`src/rtl/ao222_rr_arbiter.sv`:
```
// Round-robin owner selection for a shared AO222 3-way AND-OR bus mux.
// Drives a one-hot enable per leg with break-before-make gaps and optional hold timeout.
module ao222_rr_arbiter #(
  parameter int MAX_HOLD = 16,
  parameter int GAP      = 1,
  parameter int CNT_W    = 8
) (
  input  logic       CLK,
  input  logic       RST,
  input  logic [2:0] REQ,
  input  logic       DONE,
  output logic [2:0] SEL,
  output logic [1:0] GNT_ID,
  output logic       BUSY,
  output logic       TMO
);

  localparam logic [1:0] ST_IDLE  = 2'd0;
  localparam logic [1:0] ST_GRANT = 2'd1;
  localparam logic [1:0] ST_GAP   = 2'd2;

  localparam logic [CNT_W-1:0] HOLD_LAST = CNT_W'((MAX_HOLD > 0) ? (MAX_HOLD - 1) : 0);
  localparam logic [CNT_W-1:0] HOLD_SAT  = {CNT_W{1'b1}};
  localparam logic [1:0]       GAP_LAST  = 2'((GAP > 0) ? (GAP - 1) : 0);
  localparam logic [1:0]       NO_OWNER  = 2'd3;

  logic [1:0]       state_q, state_d;
  logic [1:0]       ptr_q, ptr_d;
  logic [1:0]       owner_q, owner_d;
  logic [CNT_W-1:0] hold_q, hold_d;
  logic [1:0]       gap_q, gap_d;
  logic             pend_q, pend_d;
  logic [2:0]       sel_q, sel_d;
  logic [1:0]       gnt_q, gnt_d;
  logic             busy_q, busy_d;
  logic             tmo_q, tmo_d;

  logic [2:0] win_ptr, win_rel;
  logic [1:0] rel_ptr;
  logic       hold_expired, rel, gr_en;
  logic [1:0] gr_idx;

  function automatic logic [1:0] inc3(input logic [1:0] p);
    return (p == 2'd2) ? 2'd0 : p + 2'd1;
  endfunction

  function automatic logic req_of(input logic [2:0] req, input logic [1:0] idx);
    case (idx)
      2'd0:    return req[0];
      2'd1:    return req[1];
      2'd2:    return req[2];
      default: return 1'b0;
    endcase
  endfunction

  // Returns {found, index} for the first request at or after ptr, wrapping mod 3.
  function automatic logic [2:0] arb_pick(input logic [2:0] req, input logic [1:0] ptr);
    logic [1:0] p;
    logic [2:0] res;
    p   = ptr;
    res = 3'b000;
    for (int i = 0; i < 3; i++) begin
      if (!res[2] && req_of(req, p)) res = {1'b1, p};
      p = inc3(p);
    end
    return res;
  endfunction

  function automatic logic [2:0] onehot3(input logic [1:0] idx);
    case (idx)
      2'd0:    return 3'b001;
      2'd1:    return 3'b010;
      2'd2:    return 3'b100;
      default: return 3'b000;
    endcase
  endfunction

  assign win_ptr      = arb_pick(REQ, ptr_q);
  assign rel_ptr      = inc3(owner_q);
  assign win_rel      = arb_pick(REQ, rel_ptr);
  assign hold_expired = (MAX_HOLD != 0) && (hold_q == HOLD_LAST);
  assign rel          = DONE || !req_of(REQ, owner_q) || hold_expired;

  always_comb begin
    state_d = state_q;
    ptr_d   = ptr_q;
    owner_d = owner_q;
    hold_d  = hold_q;
    gap_d   = gap_q;
    pend_d  = pend_q;
    sel_d   = sel_q;
    gnt_d   = gnt_q;
    busy_d  = busy_q;
    tmo_d   = 1'b0;
    gr_en   = 1'b0;
    gr_idx  = 2'd0;

    case (state_q)
      ST_IDLE: begin
        if (pend_q) begin
          gr_en  = 1'b1;
          gr_idx = owner_q;
        end else if (win_ptr[2]) begin
          gr_en  = 1'b1;
          gr_idx = win_ptr[1:0];
        end else begin
          busy_d = 1'b0;
        end
      end
      ST_GRANT: begin
        if (rel) begin
          ptr_d  = rel_ptr;
          sel_d  = 3'b000;
          gnt_d  = NO_OWNER;
          hold_d = '0;
          tmo_d  = hold_expired && !DONE && req_of(REQ, owner_q);
          if (GAP == 0) begin
            // Winner is picked now but only driven after one dead cycle.
            state_d = ST_IDLE;
            pend_d  = win_rel[2];
            busy_d  = win_rel[2];
            if (win_rel[2]) owner_d = win_rel[1:0];
          end else begin
            state_d = ST_GAP;
            gap_d   = 2'd0;
            busy_d  = 1'b1;
          end
        end else if (hold_q != HOLD_SAT) begin
          hold_d = hold_q + 1'b1;
        end
      end
      ST_GAP: begin
        if (gap_q == GAP_LAST) begin
          if (win_ptr[2]) begin
            gr_en  = 1'b1;
            gr_idx = win_ptr[1:0];
          end else begin
            state_d = ST_IDLE;
            busy_d  = 1'b0;
          end
        end else begin
          gap_d = gap_q + 2'd1;
        end
      end
      default: begin
        state_d = ST_IDLE;
        sel_d   = 3'b000;
        gnt_d   = NO_OWNER;
        busy_d  = 1'b0;
        pend_d  = 1'b0;
      end
    endcase

    if (gr_en) begin
      state_d = ST_GRANT;
      owner_d = gr_idx;
      sel_d   = onehot3(gr_idx);
      gnt_d   = gr_idx;
      busy_d  = 1'b1;
      hold_d  = '0;
      pend_d  = 1'b0;
    end
  end

  always_ff @(posedge CLK) begin
    if (RST) begin
      state_q <= ST_IDLE;
      ptr_q   <= 2'd0;
      owner_q <= 2'd0;
      hold_q  <= '0;
      gap_q   <= 2'd0;
      pend_q  <= 1'b0;
      sel_q   <= 3'b000;
      gnt_q   <= NO_OWNER;
      busy_q  <= 1'b0;
      tmo_q   <= 1'b0;
    end else begin
      state_q <= state_d;
      ptr_q   <= ptr_d;
      owner_q <= owner_d;
      hold_q  <= hold_d;
      gap_q   <= gap_d;
      pend_q  <= pend_d;
      sel_q   <= sel_d;
      gnt_q   <= gnt_d;
      busy_q  <= busy_d;
      tmo_q   <= tmo_d;
    end
  end

  assign SEL    = sel_q;
  assign GNT_ID = gnt_q;
  assign BUSY   = busy_q;
  assign TMO    = tmo_q;

endmodule

```
`config.mk`:
```
export PLATFORM = asap7
export DESIGN_NAME = ao222_rr_arbiter
export DESIGN_NICKNAME = d
export VERILOG_FILES = /design/src/rtl/ao222_rr_arbiter.sv
export SDC_FILE = /design/constraint.sdc
export NUM_CORES = 1
export LEC_CHECK = 0
export BUFFER_PORTS_ARGS = -buffer_cell BUFx2_ASAP7_75t_R
export CAP_MARGIN = 20
export CORE_ASPECT_RATIO = 1.2
export CORE_UTILIZATION = 33
export CORNER = TC
export CTS_CLUSTER_SIZE = 20
export DETAILED_ROUTE_END_ITERATION = 7
export PLACE_DENSITY = 0.58
export SYNTH_ARGS = -nofsm -noshare
export SYNTH_HDL_FRONTEND = slang
export SYNTH_SLANG_ARGS = --single-unit
```
`constraint.sdc`:
```
# times in ps, capacitances in fF
create_clock -name CLK -period 352 [get_ports CLK]
set_input_delay 70.4 -clock CLK [delete_from_list [all_inputs] [get_ports CLK]]
set_output_delay 70.4 -clock CLK [all_outputs]
set_load 0.5 [all_outputs]
```
==> results_dict.tcl, run 1 <==
set metrics [dict create \
    worst_setup_path_start_kind "flip-flop" \
    first_iter_violations 41 \
    overflow 0 \
    wl_m2_um 118 \
    syn-num-nets 148 \
    hp-class "in -> reg" \
    crit_arrival_ps 334 \
    rr_startpoint "hold_q[0]$_SDFFE_PP0P_" \
    rows 29 \
    gp_congestion 0.4785 \
    drtAntennaViolNets 0 \
    place_hpwl_um 240.5 \
    worstSetupEndpoint "hold_q[1]$_SDFFE_PP0P_" \
    vias_per_cell 5.790 \
    ir_drop_mv 1.326 \
    portBuffers 12 \
    dpl.cell_count 210 \
    cts_resized 0 \
    r2r_setup_slack_ps 59 \
    finalNonFillerCells 214 \
    grt_pass1_vias 1223 \
    tns_ps 0 \
    ys_seq_area_frac 0.3827 \
    netlist_area_um2 17.53 \
    synth_cell_types 23 \
    grt_max_degree 13 \
    fmax_ghz 3.409 \
    drc 0 \
    status "finished clean" \
    power_leakage_nw 15.76 \
    p_int_w 0.0001062 \
    worstMarginPinSlew_ps 70.57 \
    ys.flop_type "DFFHQNx1" \
    final_common_cell "DFFHQNx1" \
    synth_area_per_cell_um2 0.1234 \
    route.m4.wl_um 20 \
    path_clk_slew_ps 39 \
    crit_start "hold_q[0]$_SDFFE_PP0P_" \
    maxSlewViolCount 0 \
    cts_setup_buffers 0 \
    holdWs_ps 43.96 \
    dr.pass1.iters 2 \
    drive_gt1_frac 0.2692 \
    holdBufCountCts 0 \
    power.share.clock 0.234 \
    htree_levels 1 \
    finClkSkew_ps 4.147 \
    wire_per_inst_um 1.402 \
    p_total_w 0.0001494 \
    routed_wl_um 300 \
    cp.required_ps 393 \
    io_pins 13 \
    hold_viol 0 \
    cts_tree "done" \
    async_flop_share 0 \
    clk_path_buf_depth 2 \
    antenna_cells 0 \
    fin_nets 163 \
    final_cell_mix "23 x DFFHQNx1, 21 x INVx1, 17 x OA21x2, 16 x NOR2x1, 16 x BUFx2" \
    setup_viol 0 \
    yosys_register_bits 23 \
    worstRegToRegCells 6 \
    synthCells 142 \
    vias 1239 \
    die-height_um 9.982 \
    initial_utilization 0.3397 \
    grt_pass1_wl_um 509 \
    p_switching_w 0.00004327 \
    pwr-share-seq 0.561 \
    rsz0062_at_grt "no" \
    power.density_nw_per_um2 7385 \
    cts_buffers 3 \
    clk_latency_ps 49 \
    cts_root_buffer "BUFx2" \
    final.period_utilization 0.8334 \
    wl_m3_um 155 \
    yosys_warnings 1 \
    r2r-end "hold_q[1]$_SDFFE_PP0P_" \
    critPathKind "reg -> reg" \
    fin_crit_ps 293.4 \
    cap_violations 0 \
    core_area_um2 51.58 \
    p_comb_frac 0.205 \
    die_w_um 8.652 \
    grt_use_total 0.04512 \
    dieArea_um2 86.36 \
    crit_path_max_fanout 5 \
    switching_share 0.2895 \
    slew_headroom 0.7795 \
    critPathCaptureType "flip-flop" \
    areaGrowthSynthToFinish_pct 15.48 \
    cts.sinks 23 \
]
kinds of logic after synthesis:
group / after synthesis / synth area share
compound gates: 44 / 0.2879
simple gates: 52 / 0.2687
buf+inv: 23 / 0.06073
flops: 23 / 0.3827
cell usage after synthesis (all sizes together), types with 2 or more instances:
library cell	number	area, µm²
AO21	5	0.4374
INV	21	0.9185
NOR2	16	1.400
NAND2	8	0.7582
AND3	7	0.6124
OAI21	5	0.5832
AOI21	5	0.5832
OA21	17	1.735
DFFHQN	23	6.707
AO32	6	0.6998
AND4	4	0.4082
OR3	8	0.6998
BUF	2	0.1458
OAI22	2	0.2916
AND2	5	0.4374
OR2	2	0.1750
critical path: stages (launching register included):
cell,delay (ps)
DFFHQNx1,77
OR4x1,49
OR3x1,42
OR3x1,41
OA21x2,35
NAND2x1,14
AND3x1,26
layout make-up:
| cell class | count | area (µm²) |
|---|---|---|
| fillers | 272 | 31.35 |
| multi-input cells | 96 | 9.754 |
| flip-flops and latches | 23 | 6.707 |
| well taps | 58 | 1.691 |
| inverters | 21 | 0.9185 |
| repair buffers | 12 | 0.8748 |
| clock buffers | 4 | 0.2916 |
per-stage QoR:
step	util	cell area (µm²)	setup WS, ps
after floorplan	-	17.53	69.67
after global placement	0.3867	19.95	61.97
after detailed placement	0.3867	19.95	58.62
after CTS	0.3923	20.24	58.97
after global routing	0.3923	20.24	51.82
final	0.3923	20.24	58.64
metal layers:
metal  share of wire  track usage  vias to the layer above
M1                 -            -                      522
M2              0.39      0.08914                      661
M3              0.52      0.09971                       45
M4             0.067      0.01412                       11
M5             0.020      0.01451                        0
M6                 0            0                        0
M7                 0            0                        -
how the worst min path moves through the flow:
stage / from / end / slack (ps) / cells after the start
final: RST / gap_q[0]$_SDFFE_PP0P_ / 44 / 2
after global routing: RST / gap_q[0]$_SDFFE_PP0P_ / 43 / 2
after CTS: RST / gap_q[1]$_SDFFE_PP0P_ / 43 / 2
after detailed placement: hold_q[5]$_SDFFE_PP0P_ / hold_q[5]$_SDFFE_PP0P_ / 61 / 1
after global placement: hold_q[5]$_SDFFE_PP0P_ / hold_q[5]$_SDFFE_PP0P_ / 62 / 1
after floorplan: hold_q[5]$_SDFFE_PP0P_ / hold_q[5]$_SDFFE_PP0P_ / 58 / 1
power by group through the flow:
stage	Clock [W]	Sequential, W	Combinational [W]
5_1_grt	0.0000376	0.0000840	0.0000324
3_3_place_gp	0	0.0000873	0.0000309
4_1_cts	0.0000354	0.0000838	0.0000310
6_report	0.0000350	0.0000838	0.0000307
2_1_floorplan	0	0.0000870	0.0000250
3_5_place_dp	0	0.0000874	0.0000308
flip-flops by register name, indices dropped and copies added (netlist names):
name,flops
TMO,1
GNT_ID,2
SEL,3
gap_q,2
state_q,2
ptr_q,2
owner_q,2
BUSY,1
hold_q,8
Note: power is estimated with default switching activity, not from simulation.
==> run 2: changes to the inputs <==
- clock period: 352 -> 270 ps (I/O delays scaled with it)
==> run 2 against run 1 <==
Clock power increased by 67%. Critical path depth unchanged. Routed wire length grew 8.7%. Register-to-register slack got worse by 54 ps. Die area stayed put. Final area is 6.3% higher. Highest routed layer unchanged. Worst setup slack worse by 54 ps. Final cell count up 6.1%. Via count rose by 5.6%. Sequential share of layout area down 2.0 points. First-iteration DRC count down 78%.
==> results_dict.tcl, run 2 (synthesis results as in run 1) <==
set metrics [dict create \
    critPathKind "reg -> reg" \
    holdBufCountCts 0 \
    p_int_w 0.0001522 \
    hp-class "in -> reg" \
    pwr-share-seq 0.517 \
    areaGrowthSynthToFinish_pct 22.80 \
    power.density_nw_per_um2 9778 \
    route.m4.wl_um 14 \
    routed_wl_um 326 \
    first_iter_violations 9 \
    maxSlewViolCount 0 \
    die_w_um 8.652 \
    vias 1308 \
    gp_congestion 0.5110 \
    top_usage_layer "M3" \
    wl_m2_um 124 \
    drive_gt1_frac 0.3314 \
    finClkSkew_ps 4.600 \
    die-height_um 9.982 \
    final_cell_mix "23 x DFFHQNx1, 21 x INVx1, 17 x OA21x2, 16 x NOR2x1, 15 x BUFx2" \
    vias_per_cell 5.762 \
    core_area_um2 51.58 \
    final.period_utilization 0.9821 \
    r2r_setup_slack_ps 5 \
    crit_path_max_fanout 4 \
    portBuffers 12 \
    power_leakage_nw 18.41 \
    final_core_util 0.4172 \
    crit_arrival_ps 307 \
    switching_share 0.2766 \
    cts_root_buffer "BUFx2" \
    fmax_ghz 3.771 \
    rsz0062_at_grt "yes" \
    initial_utilization 0.3397 \
    hold_viol 0 \
    cts.sinks 23 \
    regMostFlops "hold_q" \
    io_pins 13 \
    tns_ps 0 \
    drc 0 \
    crit_start "hold_q[0]$_SDFFE_PP0P_" \
    ir_drop_mv 2.499 \
    wl_m3_um 180 \
    dieArea_um2 86.36 \
    cts_buffers 3 \
    worstSetupEndpoint "hold_q[1]$_SDFFE_PP0P_" \
    p_switching_w 0.00005820 \
    overflow 0 \
    dpl_cell_area_um2 21.00 \
    critPathCaptureType "flip-flop" \
    largest_reg_flops 8 \
    grt_use_total 0.04847 \
    worstMarginPinSlew_ps 70.52 \
    grt_pass1_vias 1294 \
    design_area_um2 21.52 \
    grt_use_m2 0.09425 \
    grt_pass1_wl_um 546 \
    worst_setup_path_start_kind "flip-flop" \
    grt_use_m4 0.01412 \
    fin_crit_ps 265.2 \
    grt_max_degree 14 \
    final_common_cell "DFFHQNx1" \
    antenna_cells 0 \
    rows 29 \
    clk_latency_ps 50 \
    layout_setup_ws_ps 4.827 \
    slew_headroom 0.7796 \
    finalNonFillerCells 227 \
    setup_viol 0 \
    dpl.cell_count 222 \
    power.share.clock 0.278 \
    p_comb_frac 0.206 \
    r2r-end "hold_q[1]$_SDFFE_PP0P_" \
    dr.pass1.iters 4 \
    fin_nets 176 \
    drtAntennaViolNets 0 \
    pre_cts_ws_ps 3.488 \
    path_clk_slew_ps 41 \
    htree_levels 1 \
    cts_tree "done" \
    cp.required_ps 312 \
    status "finished clean" \
    fillers 266 \
    use_m3 0.1118 \
    wire_per_inst_um 1.436 \
    worstRegToRegCells 6 \
    place_hpwl_um 264.7 \
    rr_startpoint "hold_q[0]$_SDFFE_PP0P_" \
    cap_violations 0 \
    clk_path_buf_depth 2 \
]
run 2: area by class of cell:
type / instances / area, µm² / area share
clock buffer: 4 / 0.4228 / 0.01965
tap: 58 / 1.691 / 0.07859
timing repair buffer: 25 / 2.012 / 0.09350
inverter: 21 / 0.9185 / 0.04268
sequential: 23 / 6.707 / 0.3117
multi-input combinational: 96 / 9.769 / 0.4539
run 2: worst max-delay path: stages (launching register included):
cell,delay (ps)
DFFHQNx1,61
OR4x1,47
OR3x1,34
OR3x1,40
OA21x2,36
NAND2x1,13
AND3x1,25
run 2: metrics by stage:
step | power (W) | hold slack, ps
global placement | 0.0001565 | 62.23
finish | 0.0002104 | 27.72
global route | 0.0002171 | 27.14
floorplan | 0.0001460 | 58.18
CTS | 0.0002114 | 27.96
detailed placement | 0.0001568 | 62.14
run 2: power by group through the flow:
stage / clock, W / combinational, W / sequential, W
floorplan: 0 / 0.0000326 / 0.000113
global placement: 0 / 0.0000432 / 0.000113
detailed placement: 0 / 0.0000434 / 0.000113
CTS: 0.0000592 / 0.0000435 / 0.000109
global route: 0.0000624 / 0.0000457 / 0.000109
finish: 0.0000584 / 0.0000433 / 0.000109
run 2: timing repair:
action / in CTS / in global routing
endpoints found under the setup margin: 0 / 5
setup buffers: 0 / 1
gates resized for setup: 0 / 1
run 2: routing by layer:
layer | share of wire | vias to the layer above
M2 | 0.38 | 708
M7 | 0 | -
M4 | 0.043 | 12
M5 | 0.021 | 0
M1 | - | 548
M3 | 0.55 | 40
M6 | 0 | 0
run 2: worst min-delay path by stage:
stage	end	from	slack, ps	depth (start not counted)
after floorplan	hold_q[5]$_SDFFE_PP0P_	hold_q[5]$_SDFFE_PP0P_	58	1
after global placement	hold_q[5]$_SDFFE_PP0P_	hold_q[5]$_SDFFE_PP0P_	62	1
after detailed placement	hold_q[5]$_SDFFE_PP0P_	hold_q[5]$_SDFFE_PP0P_	62	1
after CTS	gap_q[0]$_SDFFE_PP0P_	RST	28	2
after global routing	gap_q[0]$_SDFFE_PP0P_	RST	27	2
final	gap_q[1]$_SDFFE_PP0P_	RST	28	2
==> run 3: changes to the inputs <==
- clock period: 270 -> 250 ps (I/O delays scaled with it)
==> run 3 against run 2 <==
Clock power is 17% lower. Total power is 6.7% higher. Critical endpoint unchanged. Global-route usage increased by 0.19 points. Hold slack worse by 14 ps. The run now ends with setup timing unresolved. Routed wire length increased by 0.92%. Maximum frequency increased by 4.2%. Critical path depth is the same. Critical path type unchanged. First-iteration DRC count is 11% higher. Worst setup slack got worse by 9.4 ps. Clock skew is 0.22 ps lower. Combinational power is 34% higher. Sequential share of layout area down 3.0 points.
==> results_dict.tcl, run 3 (synthesis results as in run 1) <==
set metrics [dict create \
    fillers 273 \
    place_hpwl_um 268.9 \
    holdWs_ps 13.78 \
    hp-class "in -> reg" \
    clk_path_buf_depth 2 \
    cap_violations 0 \
    overflow 0 \
    grt_use_total 0.05039 \
    io_pins 13 \
    worstMarginPinSlew_ps 67.62 \
    fin_crit_ps 254.6 \
    rsz0062_at_grt "yes" \
    hold_viol 0 \
    largest_reg_flops 8 \
    cts_root_buffer "BUFx2" \
    fin_nets 198 \
    final_cell_mix "31 x BUFx3, 23 x DFFHQNx1, 21 x INVx1, 17 x OA21x2, 16 x BUFx2" \
    setup_viol 5 \
    wl_m3_um 182 \
    crit_path_max_fanout 4 \
    tns_ps -13.43 \
    drc 0 \
    antenna_cells 0 \
    gp_congestion 0.5177 \
    grt_pass1_wl_um 582 \
    finalNonFillerCells 249 \
    p_total_w 0.0002245 \
    wire_per_inst_um 1.321 \
    cts_buffers 3 \
    cts_tree "done" \
    worst_setup_path_start_kind "flip-flop" \
    critPathKind "reg -> reg" \
    wl_m2_um 124 \
    vias 1399 \
    clk_latency_ps 49 \
    violations "setup timing" \
    htree_levels 1 \
    die_w_um 8.652 \
    first_iter_violations 10 \
    path_clk_slew_ps 39 \
    grt_pass1_vias 1458 \
    drtAntennaViolNets 0 \
    crit_arrival_ps 295 \
    vias_per_cell 5.618 \
    portBuffers 12 \
    areaGrowthSynthToFinish_pct 35.94 \
    cp.required_ps 290 \
    grt_max_degree 13 \
    routed_wl_um 329 \
    power_leakage_nw 22.56 \
    core_area_um2 51.58 \
    layout_setup_ws_ps -4.582 \
    final.period_utilization 1.018 \
    drive_gt1_frac 0.4293 \
    route.m4.wl_um 13 \
    status "complete, but fails checks" \
    initial_utilization 0.3397 \
    ir_drop_mv 2.014 \
    finClkSkew_ps 4.381 \
    holdBufCountCts 0 \
    maxSlewViolCount 0 \
    dr.pass1.iters 2 \
    dpl.cell_count 232 \
    critPathCaptureType "flip-flop" \
    die-height_um 9.982 \
    regMostFlops "hold_q" \
    final_common_cell "BUFx3" \
    power.density_nw_per_um2 9421 \
    fmax_ghz 3.928 \
    cts.sinks 23 \
    dieArea_um2 86.36 \
    rows 29 \
    slew_headroom 0.7887 \
]
[run 3: routing by layer]
layer,GRT usage,vias up,share of wire
M1,-,592,-
M2,0.09772,766,0.38
M3,0.1185,29,0.55
M4,0.01271,12,0.040
M5,0.01201,0,0.024
M6,0,0,0
M7,0,-,0
[run 3: critical path, cell delays in order (launching register included)]
cell,delay [ps]
DFFHQNx1,60
OR4x1,44
OR3x1,34
OR3x1,36
OA21x2,34
NAND2x1,13
AND3x1,25
[run 3: area by class of cell]
class / instances / area (µm²) / share of cell area
Clock buffer: 4 / 0.2916 / 0.01224
Inverter: 21 / 0.9185 / 0.03856
Tap cell: 58 / 1.691 / 0.07099
Multi-Input combinational cell: 96 / 10.05 / 0.4217
Timing Repair Buffer: 47 / 4.170 / 0.1750
Sequential cell: 23 / 6.707 / 0.2815
[run 3: path summary, 6_finish.rpt]
path                          startpoint                     end  slack, ps  depth (start not counted)
setup / recovery  hold_q[0]$_SDFFE_PP0P_  hold_q[1]$_SDFFE_PP0P_         -5                          6
hold / removal                       RST   gap_q[1]$_SDFFE_PP0P_         14                          2
setup reg to reg  hold_q[0]$_SDFFE_PP0P_  hold_q[1]$_SDFFE_PP0P_         -5                          6
hold reg to reg      SEL[1]$_SDFFE_PP0P_     SEL[1]$_SDFFE_PP0P_         66                          2
[run 3: stage by stage]
stage,cell area (µm²),util,worst slack [ps]
finish,23.82,0.4618,-4.582
CTS,23.44,0.4545,-5.802
global placement,21.93,0.4251,-10.95
floorplan,17.54,-,-31.95
global route,23.82,0.4618,-13.53
detailed placement,21.93,0.4251,-12.79
[run 3: timing repair]
action	in CTS	in global routing
setup endpoints to repair	11	14
pin swaps	13	15
setup buffers	10	3
gates resized for setup	3	2
[run 3: power breakdown]
part	switching (W)	internal [W]	leakage (nW)	total [W]
Clock	0.0000323	0.0000164	0.273	0.0000487
Combinational	0.0000288	0.0000292	17.2	0.0000581
Sequential	0.00000309	0.000115	5.09	0.000118
Total	0.0000642	0.000160	22.6	0.000224
